$ cat config.mk
export PLATFORM = asap7
export DESIGN_NAME = cl_uart_txn_arbiter
export DESIGN_NICKNAME = d
export VERILOG_FILES = /design/src/rtl/cl_uart_txn_arbiter.sv
export SDC_FILE = /design/constraint.sdc
export NUM_CORES = 1
export LEC_CHECK = 0
export CORE_MARGIN = 1
export CORE_UTILIZATION = 55
export CORNER = BC
export DETAILED_ROUTE_END_ITERATION = 16
export DONT_BUFFER_PORTS = 1
export MAX_ROUTING_LAYER = M5
export PLACE_DENSITY = 0.73
export SETUP_SLACK_MARGIN = 30.0
export SLEW_MARGIN = 10
export SYNTH_ARGS = -nofsm -noshare
export SYNTH_HDL_FRONTEND = slang
export SYNTH_SLANG_ARGS = --single-unit
$ cat constraint.sdc
# times in ps, capacitances in fF
create_clock -name s_axi_aclk -period 461 [get_ports s_axi_aclk]
set_input_delay 0 -clock s_axi_aclk [delete_from_list [all_inputs] [get_ports s_axi_aclk]]
set_output_delay 0 -clock s_axi_aclk [all_outputs]
set_load 3 [all_outputs]
$ cat src/rtl/cl_uart_txn_arbiter.sv
// rtl/cl_uart_txn_arbiter.sv - two-port frame arbiter for the CameraLink serial UART
//
// Purpose:
//   Shares one CameraLink UART between the CPU command path (port 0) and the
//   camera-configuration engine (port 1). A port owns the UART for a whole
//   command frame. Bytes are paced against tx_busy, and reply bytes are routed
//   back to the owner under an inter-byte reply timeout.
//
// Ports:
//   s_axi_aclk, s_axi_areset        clock, synchronous active-high reset
//   reqN_valid/data/last/resp_len   byte stream from requester N (N = 0, 1)
//   reqN_ready                      byte accepted when valid && ready
//   rspN_valid                      reply byte for port N on rsp_data
//   rspN_done                       frame of port N finished, rsp_status valid
//   rsp_data, rsp_status            shared reply byte / completion status
//                                   (00 ok, 01 reply timeout, 10 ack timeout)
//   grant                           one-hot owner of the frame in progress
//   rx_unsolicited                  rx byte dropped outside the reply window
//   tx_start, tx_data, tx_busy      UART transmit side
//   rx_ready, rx_data               UART receive side
module cl_uart_txn_arbiter #(
  parameter int RESP_TIMEOUT   = 1000000,
  parameter int TX_ACK_TIMEOUT = 16
) (
  input  logic       s_axi_aclk,
  input  logic       s_axi_areset,
  input  logic       req0_valid,
  input  logic [7:0] req0_data,
  input  logic       req0_last,
  input  logic [7:0] req0_resp_len,
  output logic       req0_ready,
  input  logic       req1_valid,
  input  logic [7:0] req1_data,
  input  logic       req1_last,
  input  logic [7:0] req1_resp_len,
  output logic       req1_ready,
  output logic       rsp0_valid,
  output logic       rsp0_done,
  output logic       rsp1_valid,
  output logic       rsp1_done,
  output logic [7:0] rsp_data,
  output logic [1:0] rsp_status,
  output logic [1:0] grant,
  output logic       rx_unsolicited,
  output logic       tx_start,
  output logic [7:0] tx_data,
  input  logic       tx_busy,
  input  logic       rx_ready,
  input  logic [7:0] rx_data
);

  localparam int TMAX = (RESP_TIMEOUT > TX_ACK_TIMEOUT) ? RESP_TIMEOUT : TX_ACK_TIMEOUT;
  localparam int TW   = $clog2(TMAX + 1);
  localparam logic [TW-1:0] RESP_LOAD = TW'(RESP_TIMEOUT);
  localparam logic [TW-1:0] ACK_LOAD  = TW'(TX_ACK_TIMEOUT);
  localparam logic [TW-1:0] T_ONE     = TW'(1);

  localparam logic [1:0] ST_OK      = 2'b00;
  localparam logic [1:0] ST_RSP_TO  = 2'b01;
  localparam logic [1:0] ST_ACK_TO  = 2'b10;

  typedef enum logic [2:0] {IDLE, SEND, WAIT_ACK, WAIT_DONE, RESP_WAIT} state_t;

  state_t          state, state_next;
  logic [1:0]      grant_q, grant_next;
  logic            last_served;      // port index that finished most recently
  logic            first_q;          // next accepted byte opens the frame
  logic            last_q;
  logic [7:0]      resp_len_q;
  logic [7:0]      remaining;
  logic [TW-1:0]   timer;            // shared: ack wait, then reply gap
  logic            tx_start_q;
  logic [7:0]      tx_data_q;
  logic [7:0]      rsp_data_q;
  logic [1:0]      rsp_status_q;
  logic [1:0]      rsp_valid_q;
  logic [1:0]      rsp_done_q;
  logic            rx_unsol_q;

  logic            send_ok, accept;
  logic [7:0]      own_data, own_resp_len;
  logic            own_last;
  logic            done_fire, to_resp, rx_take;
  logic [1:0]      done_code;

  assign send_ok    = (state == SEND) && !tx_busy;
  assign req0_ready = send_ok && grant_q[0];
  assign req1_ready = send_ok && grant_q[1];
  assign accept     = (req0_ready && req0_valid) || (req1_ready && req1_valid);

  assign own_data     = grant_q[1] ? req1_data     : req0_data;
  assign own_last     = grant_q[1] ? req1_last     : req0_last;
  assign own_resp_len = grant_q[1] ? req1_resp_len : req0_resp_len;

  assign grant          = grant_q;
  assign tx_start       = tx_start_q;
  assign tx_data        = tx_data_q;
  assign rsp_data       = rsp_data_q;
  assign rsp_status     = rsp_status_q;
  assign rsp0_valid     = rsp_valid_q[0];
  assign rsp1_valid     = rsp_valid_q[1];
  assign rsp0_done      = rsp_done_q[0];
  assign rsp1_done      = rsp_done_q[1];
  assign rx_unsolicited = rx_unsol_q;

  always_ff @(posedge s_axi_aclk) begin
    if (s_axi_areset) begin
      state <= IDLE;
    end else begin
      state <= state_next;
    end
  end

  always_comb begin
    state_next = state;
    grant_next = grant_q;
    done_fire  = 1'b0;
    done_code  = ST_OK;
    to_resp    = 1'b0;
    rx_take    = 1'b0;
    case (state)
      IDLE: begin
        // grant holds through the done cycle and clears (or re-arbitrates) here
        grant_next = 2'b00;
        if (req0_valid && req1_valid) begin
          grant_next = last_served ? 2'b01 : 2'b10;
        end else if (req0_valid) begin
          grant_next = 2'b01;
        end else if (req1_valid) begin
          grant_next = 2'b10;
        end
        if (req0_valid || req1_valid) begin
          state_next = SEND;
        end
      end
      SEND: begin
        if (accept) begin
          state_next = WAIT_ACK;
        end
      end
      WAIT_ACK: begin
        // tx_busy seen alongside tx_start may be left over from the previous byte
        if (!tx_start_q) begin
          if (tx_busy) begin
            state_next = WAIT_DONE;
          end else if (timer <= T_ONE) begin
            done_fire  = 1'b1;
            done_code  = ST_ACK_TO;
            state_next = IDLE;
          end
        end
      end
      WAIT_DONE: begin
        if (!tx_busy) begin
          if (!last_q) begin
            state_next = SEND;
          end else if (resp_len_q == 8'd0) begin
            done_fire  = 1'b1;
            state_next = IDLE;
          end else begin
            to_resp    = 1'b1;
            state_next = RESP_WAIT;
          end
        end
      end
      RESP_WAIT: begin
        // a byte arriving on the expiry cycle wins over the timeout
        if (rx_ready) begin
          rx_take = 1'b1;
          if (remaining <= 8'd1) begin
            done_fire  = 1'b1;
            state_next = IDLE;
          end
        end else if (timer <= T_ONE) begin
          done_fire  = 1'b1;
          done_code  = ST_RSP_TO;
          state_next = IDLE;
        end
      end
      default: state_next = IDLE;
    endcase
  end

  always_ff @(posedge s_axi_aclk) begin
    if (s_axi_areset) begin
      grant_q      <= 2'b00;
      last_served  <= 1'b1;
      first_q      <= 1'b0;
      last_q       <= 1'b0;
      resp_len_q   <= 8'd0;
      remaining    <= 8'd0;
      timer        <= '0;
      tx_start_q   <= 1'b0;
      tx_data_q    <= 8'd0;
      rsp_data_q   <= 8'd0;
      rsp_status_q <= ST_OK;
      rsp_valid_q  <= 2'b00;
      rsp_done_q   <= 2'b00;
      rx_unsol_q   <= 1'b0;
    end else begin
      grant_q     <= grant_next;
      tx_start_q  <= accept;
      rsp_valid_q <= 2'b00;
      rsp_done_q  <= 2'b00;
      rx_unsol_q  <= rx_ready && (state != RESP_WAIT);

      if (state == IDLE && state_next == SEND) begin
        first_q <= 1'b1;
      end

      if (accept) begin
        tx_data_q <= own_data;
        last_q    <= own_last;
        timer     <= ACK_LOAD;
        if (first_q) begin
          resp_len_q <= own_resp_len;
          first_q    <= 1'b0;
        end
      end

      if (state == WAIT_ACK && !tx_start_q && timer != '0) begin
        timer <= timer - T_ONE;
      end

      if (to_resp) begin
        remaining <= resp_len_q;
        timer     <= RESP_LOAD;
      end

      if (state == RESP_WAIT) begin
        if (rx_take) begin
          rsp_data_q  <= rx_data;
          rsp_valid_q <= grant_q;
          remaining   <= remaining - 8'd1;
          timer       <= RESP_LOAD;
        end else if (timer != '0) begin
          timer <= timer - T_ONE;
        end
      end

      if (done_fire) begin
        rsp_done_q   <= grant_q;
        rsp_status_q <= done_code;
        last_served  <= grant_q[1];
      end
    end
  end

endmodule
==> flow_summary.ini, run 1 <==
[setup_path]
startpoint_type = flip-flop
r2r.worst_path.cells = 7
ff2ff_setup_slack_ps = 186
cp.required_ps = 500
worst_r2r_startpoint = grant[1]
critical_path.reg2reg.endpoint = timer[3]
timing_worst_setup_path_type = reg2reg
crit_arrival_ps = 315
cp_max_fo = 21
crit_path_end_kind = flip-flop

[global_route]
grt.overflow.total = 0
grt_max_degree = 46
track_usage_pct = 12.25
grt_pass1_wl_um = 1818
via_count_of_the_first_global_routing_pass = 3912

[sta]
rsz0062_at_grt = false
timing.hold.ws_ps = 3.009
finalCritPeriodShare_pct = 59.75
slew_headroom_pct = 36.12
finalCriticalPeriod_ps = 275.5
finalMaxSlewViolations = 0
hold_viol_final = 0
max_freq_mhz = 3630
setup_total_negative_slack_ps = 0
final-setup-viol-count = 0
skew_ps = 4.554
worst_slew_pin_slew_ps = 204.4

[synthesis]
yosysUniqueCellTypes = 40
postSynth.asyncResetShare_pct = 0
synthesis.yosys.warnings = 1
synthesis.area_per_instance_um2 = 0.1290
post_synthesis_instance_area_um2 = 55.36
synthCells = 429
syn_nets = 477
ys_ff_latch = 68
sequential_area_share_after_synthesis_pct = 35.82
ys.flop_type = DFFHQNx1_ASAP7_75t_R

[min_path]
whs_endpoint = rsp_status[1]
holdCritStartpoint = s_axi_areset
worst_hold_path.num_cells = 5
worst_hold_class = in2reg

[detailed_routing]
num_vias = 4174
viasPerCell = 7.172
final_wl_um = 1124
ant_nets = 0
wl_m2_um = 453
post_drt_wl_per_cell_um = 1.931
drt-pass1-iter-count = 4
detail_route.drc_violations = 0
dr_wl_m4_um = 117
route.m3.wl_um = 518
drt-initial-drc-count = 114

[cells_and_area]
area_growth_syn_to_layout_pct = 14.56
area_of_the_multi_input_gates_um2 = 31.41
final_util_pct = 65.32
final_common_cell = BUFx2_ASAP7_75t_R
fillers = 497
diodes_inserted = 0
layout_common_cells = BUFx2_ASAP7_75t_R (97), DFFHQNx1_ASAP7_75t_R (68), INVx1_ASAP7_75t_R (44), AND2x2_ASAP7_75t_R (43), AO21x1_ASAP7_75t_R (34)
seq_area_um2 = 19.83
drive_gt1_share_pct = 44.90
finish.net_count = 553

[run]
max_cap_violations = 0

[clock_tree]
ctsResizeCount = 0
clock_tree.root_cell = BUFx2_ASAP7_75t_R
clkTransAtPathRegs_ps = 26
cts_hold_repair.buffers = 85
cts_num_sinks = 68
cts_tree = done
clk_latency_ps = 48
post-cts-setup-buffer-count = 0
clock_path_buffers = 2
cts-buffers-inserted = 9
cts.htree.levels = 3

[power]
leakage_nw = 42.93
powerDensity_nw_per_um2 = 7127
worst_ir_drop_vdd_uv = 3469

[place]
port_buffers = 0
hpwl_um = 762.3
gp_routability_congestion = 0.6011

[die]
std_cell_rows = 36
initial_core_util_pct = 57.01
boundaryPins = 76
dieArea_um2 = 144.8
die_w_um = 12.03
core-area_um2 = 97.10
chipHeight_um = 12.03

[run_status]
outcome = completed
## layout make-up
cell class,count,area share [%]
multi-input combinational,294,49.52
sequential,68,31.26
timing repair buffer,88,10.14
tap,72,3.310
inverter,44,3.034
clock buffer,12,2.207
clock inverter,4,0.5287
## synthesized netlist by cell type (all sizes together) (10+ instances only)
cell    count  area [um2]
AO21       34       2.974
BUF        23       2.202
AND4       17       1.779
OR2        13       1.137
AOI21      16       1.866
AND2       45       4.082
NOR2       10      0.8748
OA211      29       3.383
OR3        14       1.225
DFFHQN     68       19.83
INV        44       1.925
NAND2      25       2.245
AND3       28       2.566
OA21       16       1.633
## how the worst max path moves through the flow
stage                     startpoint         to  depth (start not counted)
after CTS                   grant[1]   timer[3]                          7
after global routing        grant[1]   timer[3]                          7
after global placement      grant[1]   timer[3]                          6
final                       grant[1]   timer[3]                          7
after floorplan             state[1]  timer[19]                          6
after detailed placement    grant[1]   timer[3]                          6
## metrics by stage
stage	power (mW)	cell area [um2]	std cells	worst slack [ps]
finish	0.4520	63.42	582	185.5
global route	0.4622	63.42	582	178.1
CTS	0.4514	63.28	580	188.7
detailed placement	0.2796	55.35	479	194.9
global placement	0.2793	55.35	479	201.8
floorplan	0.2795	55.36	429	264.0
## routing by layer
metal | vias to the layer above | share of wire, % | global-route usage [%]
M5 | 0 | 3.1 | 3.283
M4 | 52 | 10 | 2.797
M7 | - | 0 | -
M3 | 289 | 46 | 17.78
M6 | 0 | 0 | -
M1 | 1674 | - | -
M2 | 2159 | 40 | 22.20
## registers in the layout, summed over array words and instances, names as in the netlist, 2 cells and up
| name | flops |
|---|---|
| rsp_data | 8 |
| rsp_done_q | 2 |
| state | 3 |
| rsp_status | 2 |
| resp_len_q | 8 |
| timer | 20 |
| grant | 2 |
| rsp_valid_q | 2 |
| remaining | 8 |
| tx_data | 8 |
## power breakdown
part | switching [mW] | leakage (nW) | internal (mW) | total, mW
logic | 0.0268 | 30.4 | 0.0312 | 0.0580
clock network | 0.0865 | 1.36 | 0.0778 | 0.164
registers | 0.00426 | 11.1 | 0.225 | 0.230
## cells by family (layout without fill, tap and decap cells)
| logic type | Yosys count | after routing | share of synthesized area [%] |
|---|---|---|---|
| buf+inv | 67 | 148 | 7.453 |
| xor+xnor | 2 | 2 | 0.5794 |
| simple gates | 167 | 167 | 29.76 |
| compound gates | 125 | 125 | 26.39 |
| flops | 68 | 68 | 35.82 |
## critical path, cell delays in order (launching register included)
cell and delay [ps]:
DFFHQNx1_ASAP7_75t_R 85, INVx1_ASAP7_75t_R 21, BUFx3_ASAP7_75t_R 30, AO22x1_ASAP7_75t_R 29, BUFx2_ASAP7_75t_R 18, NAND2x1_ASAP7_75t_R 20
AND3x4_ASAP7_75t_R 31, AND4x2_ASAP7_75t_R 27
No activity file was read; power rests on OpenSTA's default activity.
==> run 2, diff against run 1 <==
ABC_AREA = 1   (was not set)
PLACE_DENSITY = 0.76   (was 0.73)
clock period = 223 ps   (was 461 ps; I/O delays follow)
==> flow_summary.ini, run 2 <==
[cells_and_area]
layout_common_cells = BUFx2_ASAP7_75t_R (119), BUFx3_ASAP7_75t_R (66), INVx1_ASAP7_75t_R (64), DFFHQNx1_ASAP7_75t_R (63), OA21x2_ASAP7_75t_R (42)
finish.net_count = 703
diodes_inserted = 0
seq_area_um2 = 19.90
layoutNonFillerInstCount = 734
drive_gt1_share_pct = 49.09
final_util_pct = 75.32
flip_flop_count_of_the_largest_register_all_copies_and_words_added = 20
fillers = 457
regMostFlops = timer
area_of_the_multi_input_gates_um2 = 34.70
final_common_cell = BUFx2_ASAP7_75t_R
area_growth_syn_to_layout_pct = 32.08

[sta]
hold_viol_final = 51
finalCriticalPeriod_ps = 210.1
finalCritPeriodShare_pct = 94.19
slew_headroom_pct = 67.55
skew_ps = 5.104
worst_slew_pin_slew_ps = 103.8
max_freq_mhz = 4761
finalMaxSlewViolations = 0
final-setup-viol-count = 0
timing.hold.ws_ps = -53.97
rsz0062_at_grt = true

[clock_tree]
cts_num_sinks = 68
clk_latency_ps = 49
cts_tree = done
clock_path_buffers = 2
clock_tree.root_cell = BUFx2_ASAP7_75t_R
clkTransAtPathRegs_ps = 26
cts.htree.levels = 3
cts-buffers-inserted = 9

[synthesis]
synth.top_cell.area_share_pct = 33.92
post_synthesis_instance_area_um2 = 58.45
ys_top_cells_by_area = DFFHQNx1_ASAP7_75t_R (34%), AOI21x1_ASAP7_75t_R (8.0%), OA21x2_ASAP7_75t_R (7.3%)
synth_top_cells_by_count = DFFHQNx1_ASAP7_75t_R (68), INVx1_ASAP7_75t_R (68), OA21x2_ASAP7_75t_R (42)
synthCells = 478
ys.flop_type = DFFHQNx1_ASAP7_75t_R
postSynth.asyncResetShare_pct = 0
sequential_area_share_after_synthesis_pct = 33.92
yosysUniqueCellTypes = 37
synth.largest_area_cell = DFFHQNx1_ASAP7_75t_R
synthesis.area_per_instance_um2 = 0.1223
syn_nets = 526
synthesis.yosys.warnings = 1
ys_ff_latch = 68

[setup_path]
critical_path.reg2reg.endpoint = timer[14]
crit_arrival_ps = 246
startpoint_type = flip-flop
cp.required_ps = 259
cpMaxStageDelayCell = DFFHQNx2_ASAP7_75t_R
r2r.worst_path.cells = 11
worst_r2r_startpoint = timer[3]
worst_path_most_repeated_cell = NAND2x2_ASAP7_75t_R
crit_path_end_kind = flip-flop
crit_path_largest_cell_delay_ps = 50
buf_inv_on_cp = 1
critical_path.cell_chain = NAND2x2, NOR2x2, NAND2x2, NOR2x2, NAND2x2, NAND2x2, NAND2x2, INVx4, NOR2x1, OAI21x1, AOI21x1
ff2ff_setup_slack_ps = 13
timing_worst_setup_path_type = reg2reg
cp_max_fo = 11
path_delay_family = simple AND/OR/NAND/NOR gates

[place]
hpwl_um = 843.2
placedCellCount = 566
gp_routability_congestion = 0.5958
port_buffers = 0

[min_path]
holdCritStartpoint = s_axi_areset
whs_endpoint = timer[16]
worst_hold_path.num_cells = 1
worst_hold_class = in2reg

[die]
chipHeight_um = 12.31
dieArea_um2 = 151.5
die_w_um = 12.31
boundaryPins = 76
std_cell_rows = 37
initial_core_util_pct = 57.03
core-area_um2 = 102.5

[power]
worst_ir_drop_vdd_uv = 5810
power_mw = 1.086
powerDensity_nw_per_um2 = 14060
leakage_nw = 57.69

[run_status]
outcome = complete, but fails checks
failing_checks = hold timing

[global_route]
track_usage_pct = 13.90
grt_max_degree = 31
via_count_of_the_first_global_routing_pass = 4589
grt.overflow.total = 0
grt_pass1_wl_um = 2081

[detailed_routing]
post_drt_wl_per_cell_um = 1.884
route.m3.wl_um = 725
detail_route.drc_violations = 0
drt-initial-drc-count = 69
final_wl_um = 1383
drt-pass1-iter-count = 4
ant_nets = 0
wl_m2_um = 475
viasPerCell = 6.634
num_vias = 4869
dr_wl_m4_um = 121

[run]
max_cap_violations = 0
-- run 2: how the worst max path moves through the flow --
| stage | slack [ps] | to | from | cells after the start |
|---|---|---|---|---|
| floorplan | -0.4 | timer[10] | timer[3] | 12 |
| detailed placement | -4 | timer[12] | state[0] | 9 |
| global placement | -2 | timer[12] | state[0] | 9 |
| global route | 5 | timer[14] | timer[3] | 11 |
| finish | 13 | timer[14] | timer[3] | 11 |
| CTS | 19 | timer[14] | timer[1] | 11 |
-- run 2: cell type report --
cell class / instances / share of cell area (%)
sequential: 68 / 25.78
multi-input combinational: 321 / 44.95
clock buffer: 13 / 2.380
inverter: 71 / 4.306
timing repair buffer: 184 / 19.47
clock inverter: 3 / 0.3211
tap: 74 / 2.795
-- run 2: cells by family after synthesis --
kind of cell / count (synthesis) / synth area share (%)
simple gates: 164 / 28.26
xor+xnor: 6 / 1.671
buf+inv: 90 / 8.381
flops: 68 / 33.92
compound gates: 150 / 27.76
-- run 2: through the flow --
step           setup WS (ps)  hold WS (ps)  area, um2  TNS [ps]
3_5_place_dp          -4.227       -0.4213      62.33    -16.79
4_1_cts                19.48        -53.57      73.22         0
6_report               12.95        -53.97      77.20         0
3_3_place_gp          -1.626       -0.2453      62.33    -1.626
2_1_floorplan        -0.3534      0.008376      59.14   -0.3534
5_1_grt                5.143        -56.57      77.20         0
-- run 2: power breakdown --
part           internal, mW  total, mW  switching [mW]  leakage [nW]
logic                 0.113      0.210          0.0968          44.6
clock network         0.217      0.402           0.184          1.76
registers             0.469      0.474         0.00573          11.4
-- run 2: timing repair --
item	in CTS	in global routing
gates resized for setup	16	4
pin swaps	24	10
hold buffers	73	36
setup buffers	29	13
endpoints found under the setup margin	53	50
cloned	1	0
hold endpoints to repair	66	51
-- run 2: metal layers --
metal	share of wire (%)	vias to the layer above	GRT usage (%)
M7	0	-	-
M6	0	0	-
M5	4.4	0	4.371
M4	8.7	69	2.712
M3	52	302	22.29
M2	34	2577	22.54
M1	-	1921	-
-- run 2: worst reg2reg max path: cells and delay by family, from the launching register on --
kind            cells  stage delay, ps
compound gates      2              20
buf+inv             1              18
flops               1              50
simple gates        8             111
==> run 3, diff against run 2 <==
ABC_AREA = not set   (was 1)
==> flow_summary.ini, run 3 (synthesized netlist as in run 1, its figures left out) <==
[clock_tree]
cts-buffers-inserted = 9
cts_tree = done
clkTransAtPathRegs_ps = 28
clock_tree.root_cell = BUFx2_ASAP7_75t_R
cts_num_sinks = 68
cts.htree.levels = 3
clock_path_buffers = 2
clk_latency_ps = 49

[sta]
hold_viol_final = 0
setup_total_negative_slack_ps = 0
skew_ps = 4.753
worst_slew_pin_slew_ps = 52.71
slew_headroom_pct = 83.53
max_freq_mhz = 5200
finalCriticalPeriod_ps = 192.3
finalMaxSlewViolations = 0
finalCritPeriodShare_pct = 86.23
rsz0062_at_grt = true
final-setup-viol-count = 0
timing.final.ws_setup_ps = 30.71

[min_path]
worst_hold_class = in2reg
worst_hold_path.num_cells = 5

[detailed_routing]
drt-pass1-iter-count = 4
final_wl_um = 1288
viasPerCell = 7.314
dr_wl_m4_um = 177
detail_route.drc_violations = 0
num_vias = 4615
post_drt_wl_per_cell_um = 2.041
ant_nets = 0
drt-initial-drc-count = 78
maxUsedRoutingLayer = M5
wl_m2_um = 457
route.m3.wl_um = 605

[global_route]
grt.overflow.total = 0
grt_max_degree = 23
track_usage_pct = 13.82
via_count_of_the_first_global_routing_pass = 4178
grt_pass1_wl_um = 2022

[setup_path]
ff2ff_setup_slack_ps = 31
cp_max_fo = 6
crit_path_end_kind = flip-flop
startpoint_type = flip-flop
timing_worst_setup_path_type = reg2reg
crit_arrival_ps = 240
r2r.worst_path.cells = 5
cp.required_ps = 270

[cells_and_area]
regMostFlops = timer
flip_flop_count_of_the_largest_register_all_copies_and_words_added = 20
diodes_inserted = 0
finish.net_count = 602
area_growth_syn_to_layout_pct = 24.34
fillers = 436
final_common_cell = BUFx2_ASAP7_75t_R
drive_gt1_share_pct = 52.24
layout_common_cells = BUFx2_ASAP7_75t_R (109), DFFHQNx1_ASAP7_75t_R (57), INVx1_ASAP7_75t_R (44), AND2x2_ASAP7_75t_R (40), AO21x1_ASAP7_75t_R (34)

[place]
detailedPlace.worstSlack_ps = 19.01
hpwl_um = 789.7
gp_routability_congestion = 0.6219
port_buffers = 0

[power]
leakage_nw = 49.41
powerDensity_nw_per_um2 = 15320
worst_ir_drop_vdd_uv = 6966

[run]
max_cap_violations = 0

[die]
core-area_um2 = 97.10
die_w_um = 12.03
boundaryPins = 76
chipHeight_um = 12.03
dieArea_um2 = 144.8
initial_core_util_pct = 57.01
std_cell_rows = 36

[run_status]
outcome = completed
run 3: cell types whose count changed in the layout (fill, tap and decap cells not counted), moves of 11 or more:
cell / before / now
INVx1_ASAP7_75t_R: 64 / 44
AND2x2_ASAP7_75t_R: 29 / 40
OR3x1_ASAP7_75t_R: 3 / 14
AND4x1_ASAP7_75t_R: 2 / 14
OA21x2_ASAP7_75t_R: 42 / 17
BUFx3_ASAP7_75t_R: 66 / 32
AND3x1_ASAP7_75t_R: 13 / 26
NOR2x1_ASAP7_75t_R: 35 / 10
AOI21x1_ASAP7_75t_R: 40 / 16
OA211x2_ASAP7_75t_R: 4 / 29
NAND2x2_ASAP7_75t_R: 15 / 1
run 3: cell type report:
class	count	area, um2	area share [%]
multi-input cells	296	31.94	46.41
well taps	72	2.100	3.050
flip-flops and latches	68	19.99	29.04
repair buffers	135	10.57	15.36
clock buffers	16	2.304	3.347
inverters	44	1.925	2.796
run 3: metal layers:
| layer | GRT usage, % | vias to the layer above |
|---|---|---|
| M7 | - | - |
| M6 | - | 0 |
| M5 | 3.732 | 0 |
| M4 | 4.100 | 53 |
| M3 | 20.11 | 388 |
| M2 | 24.07 | 2399 |
| M1 | - | 1775 |
run 3: worst paths after layout:
| kind | from | to |
|---|---|---|
| worst min-delay path | rx_ready | rx_unsolicited |
| worst max-delay path | state[1] | timer[4] |
| worst max register to register | state[1] | timer[4] |
| worst min register to register | remaining[5] | remaining[5] |
run 3: where the power goes:
| part | internal (mW) | switching (mW) |
|---|---|---|
| registers | 0.466 | 0.00523 |
| logic | 0.0851 | 0.0677 |
| clock network | 0.260 | 0.171 |
run 3: per-stage QoR:
stage               power, mW  utilization [%]  hold slack [ps]  cells  cell area [um2]
finish                  1.055            70.89            3.087    631            68.83
global route            1.075            70.89           0.3383    631            68.83
CTS                     1.048            69.13           0.1053    615            67.13
detailed placement     0.5849            58.51           -1.795    494            56.82
global placement       0.5843            58.51           -1.939    494            56.82
floorplan              0.5779                -          -0.5375    429            55.52
run 3: timing repair:
action                                 CTS  global route
resized for setup                        5            12
setup endpoints to repair               25            36
endpoints found under the hold margin   65             4
setup buffers                            9            11
pin swaps                                2             8
hold buffers                            95             4
gates cloned                             1             1
run 3: worst max-delay path, cell delays in order (launching register included):
cell	delay, ps
DFFHQNx2_ASAP7_75t_R	51
BUFx3_ASAP7_75t_R	21
OR5x1_ASAP7_75t_R	39
OA21x2_ASAP7_75t_R	30
AND2x4_ASAP7_75t_R	20
OA211x2_ASAP7_75t_R	27
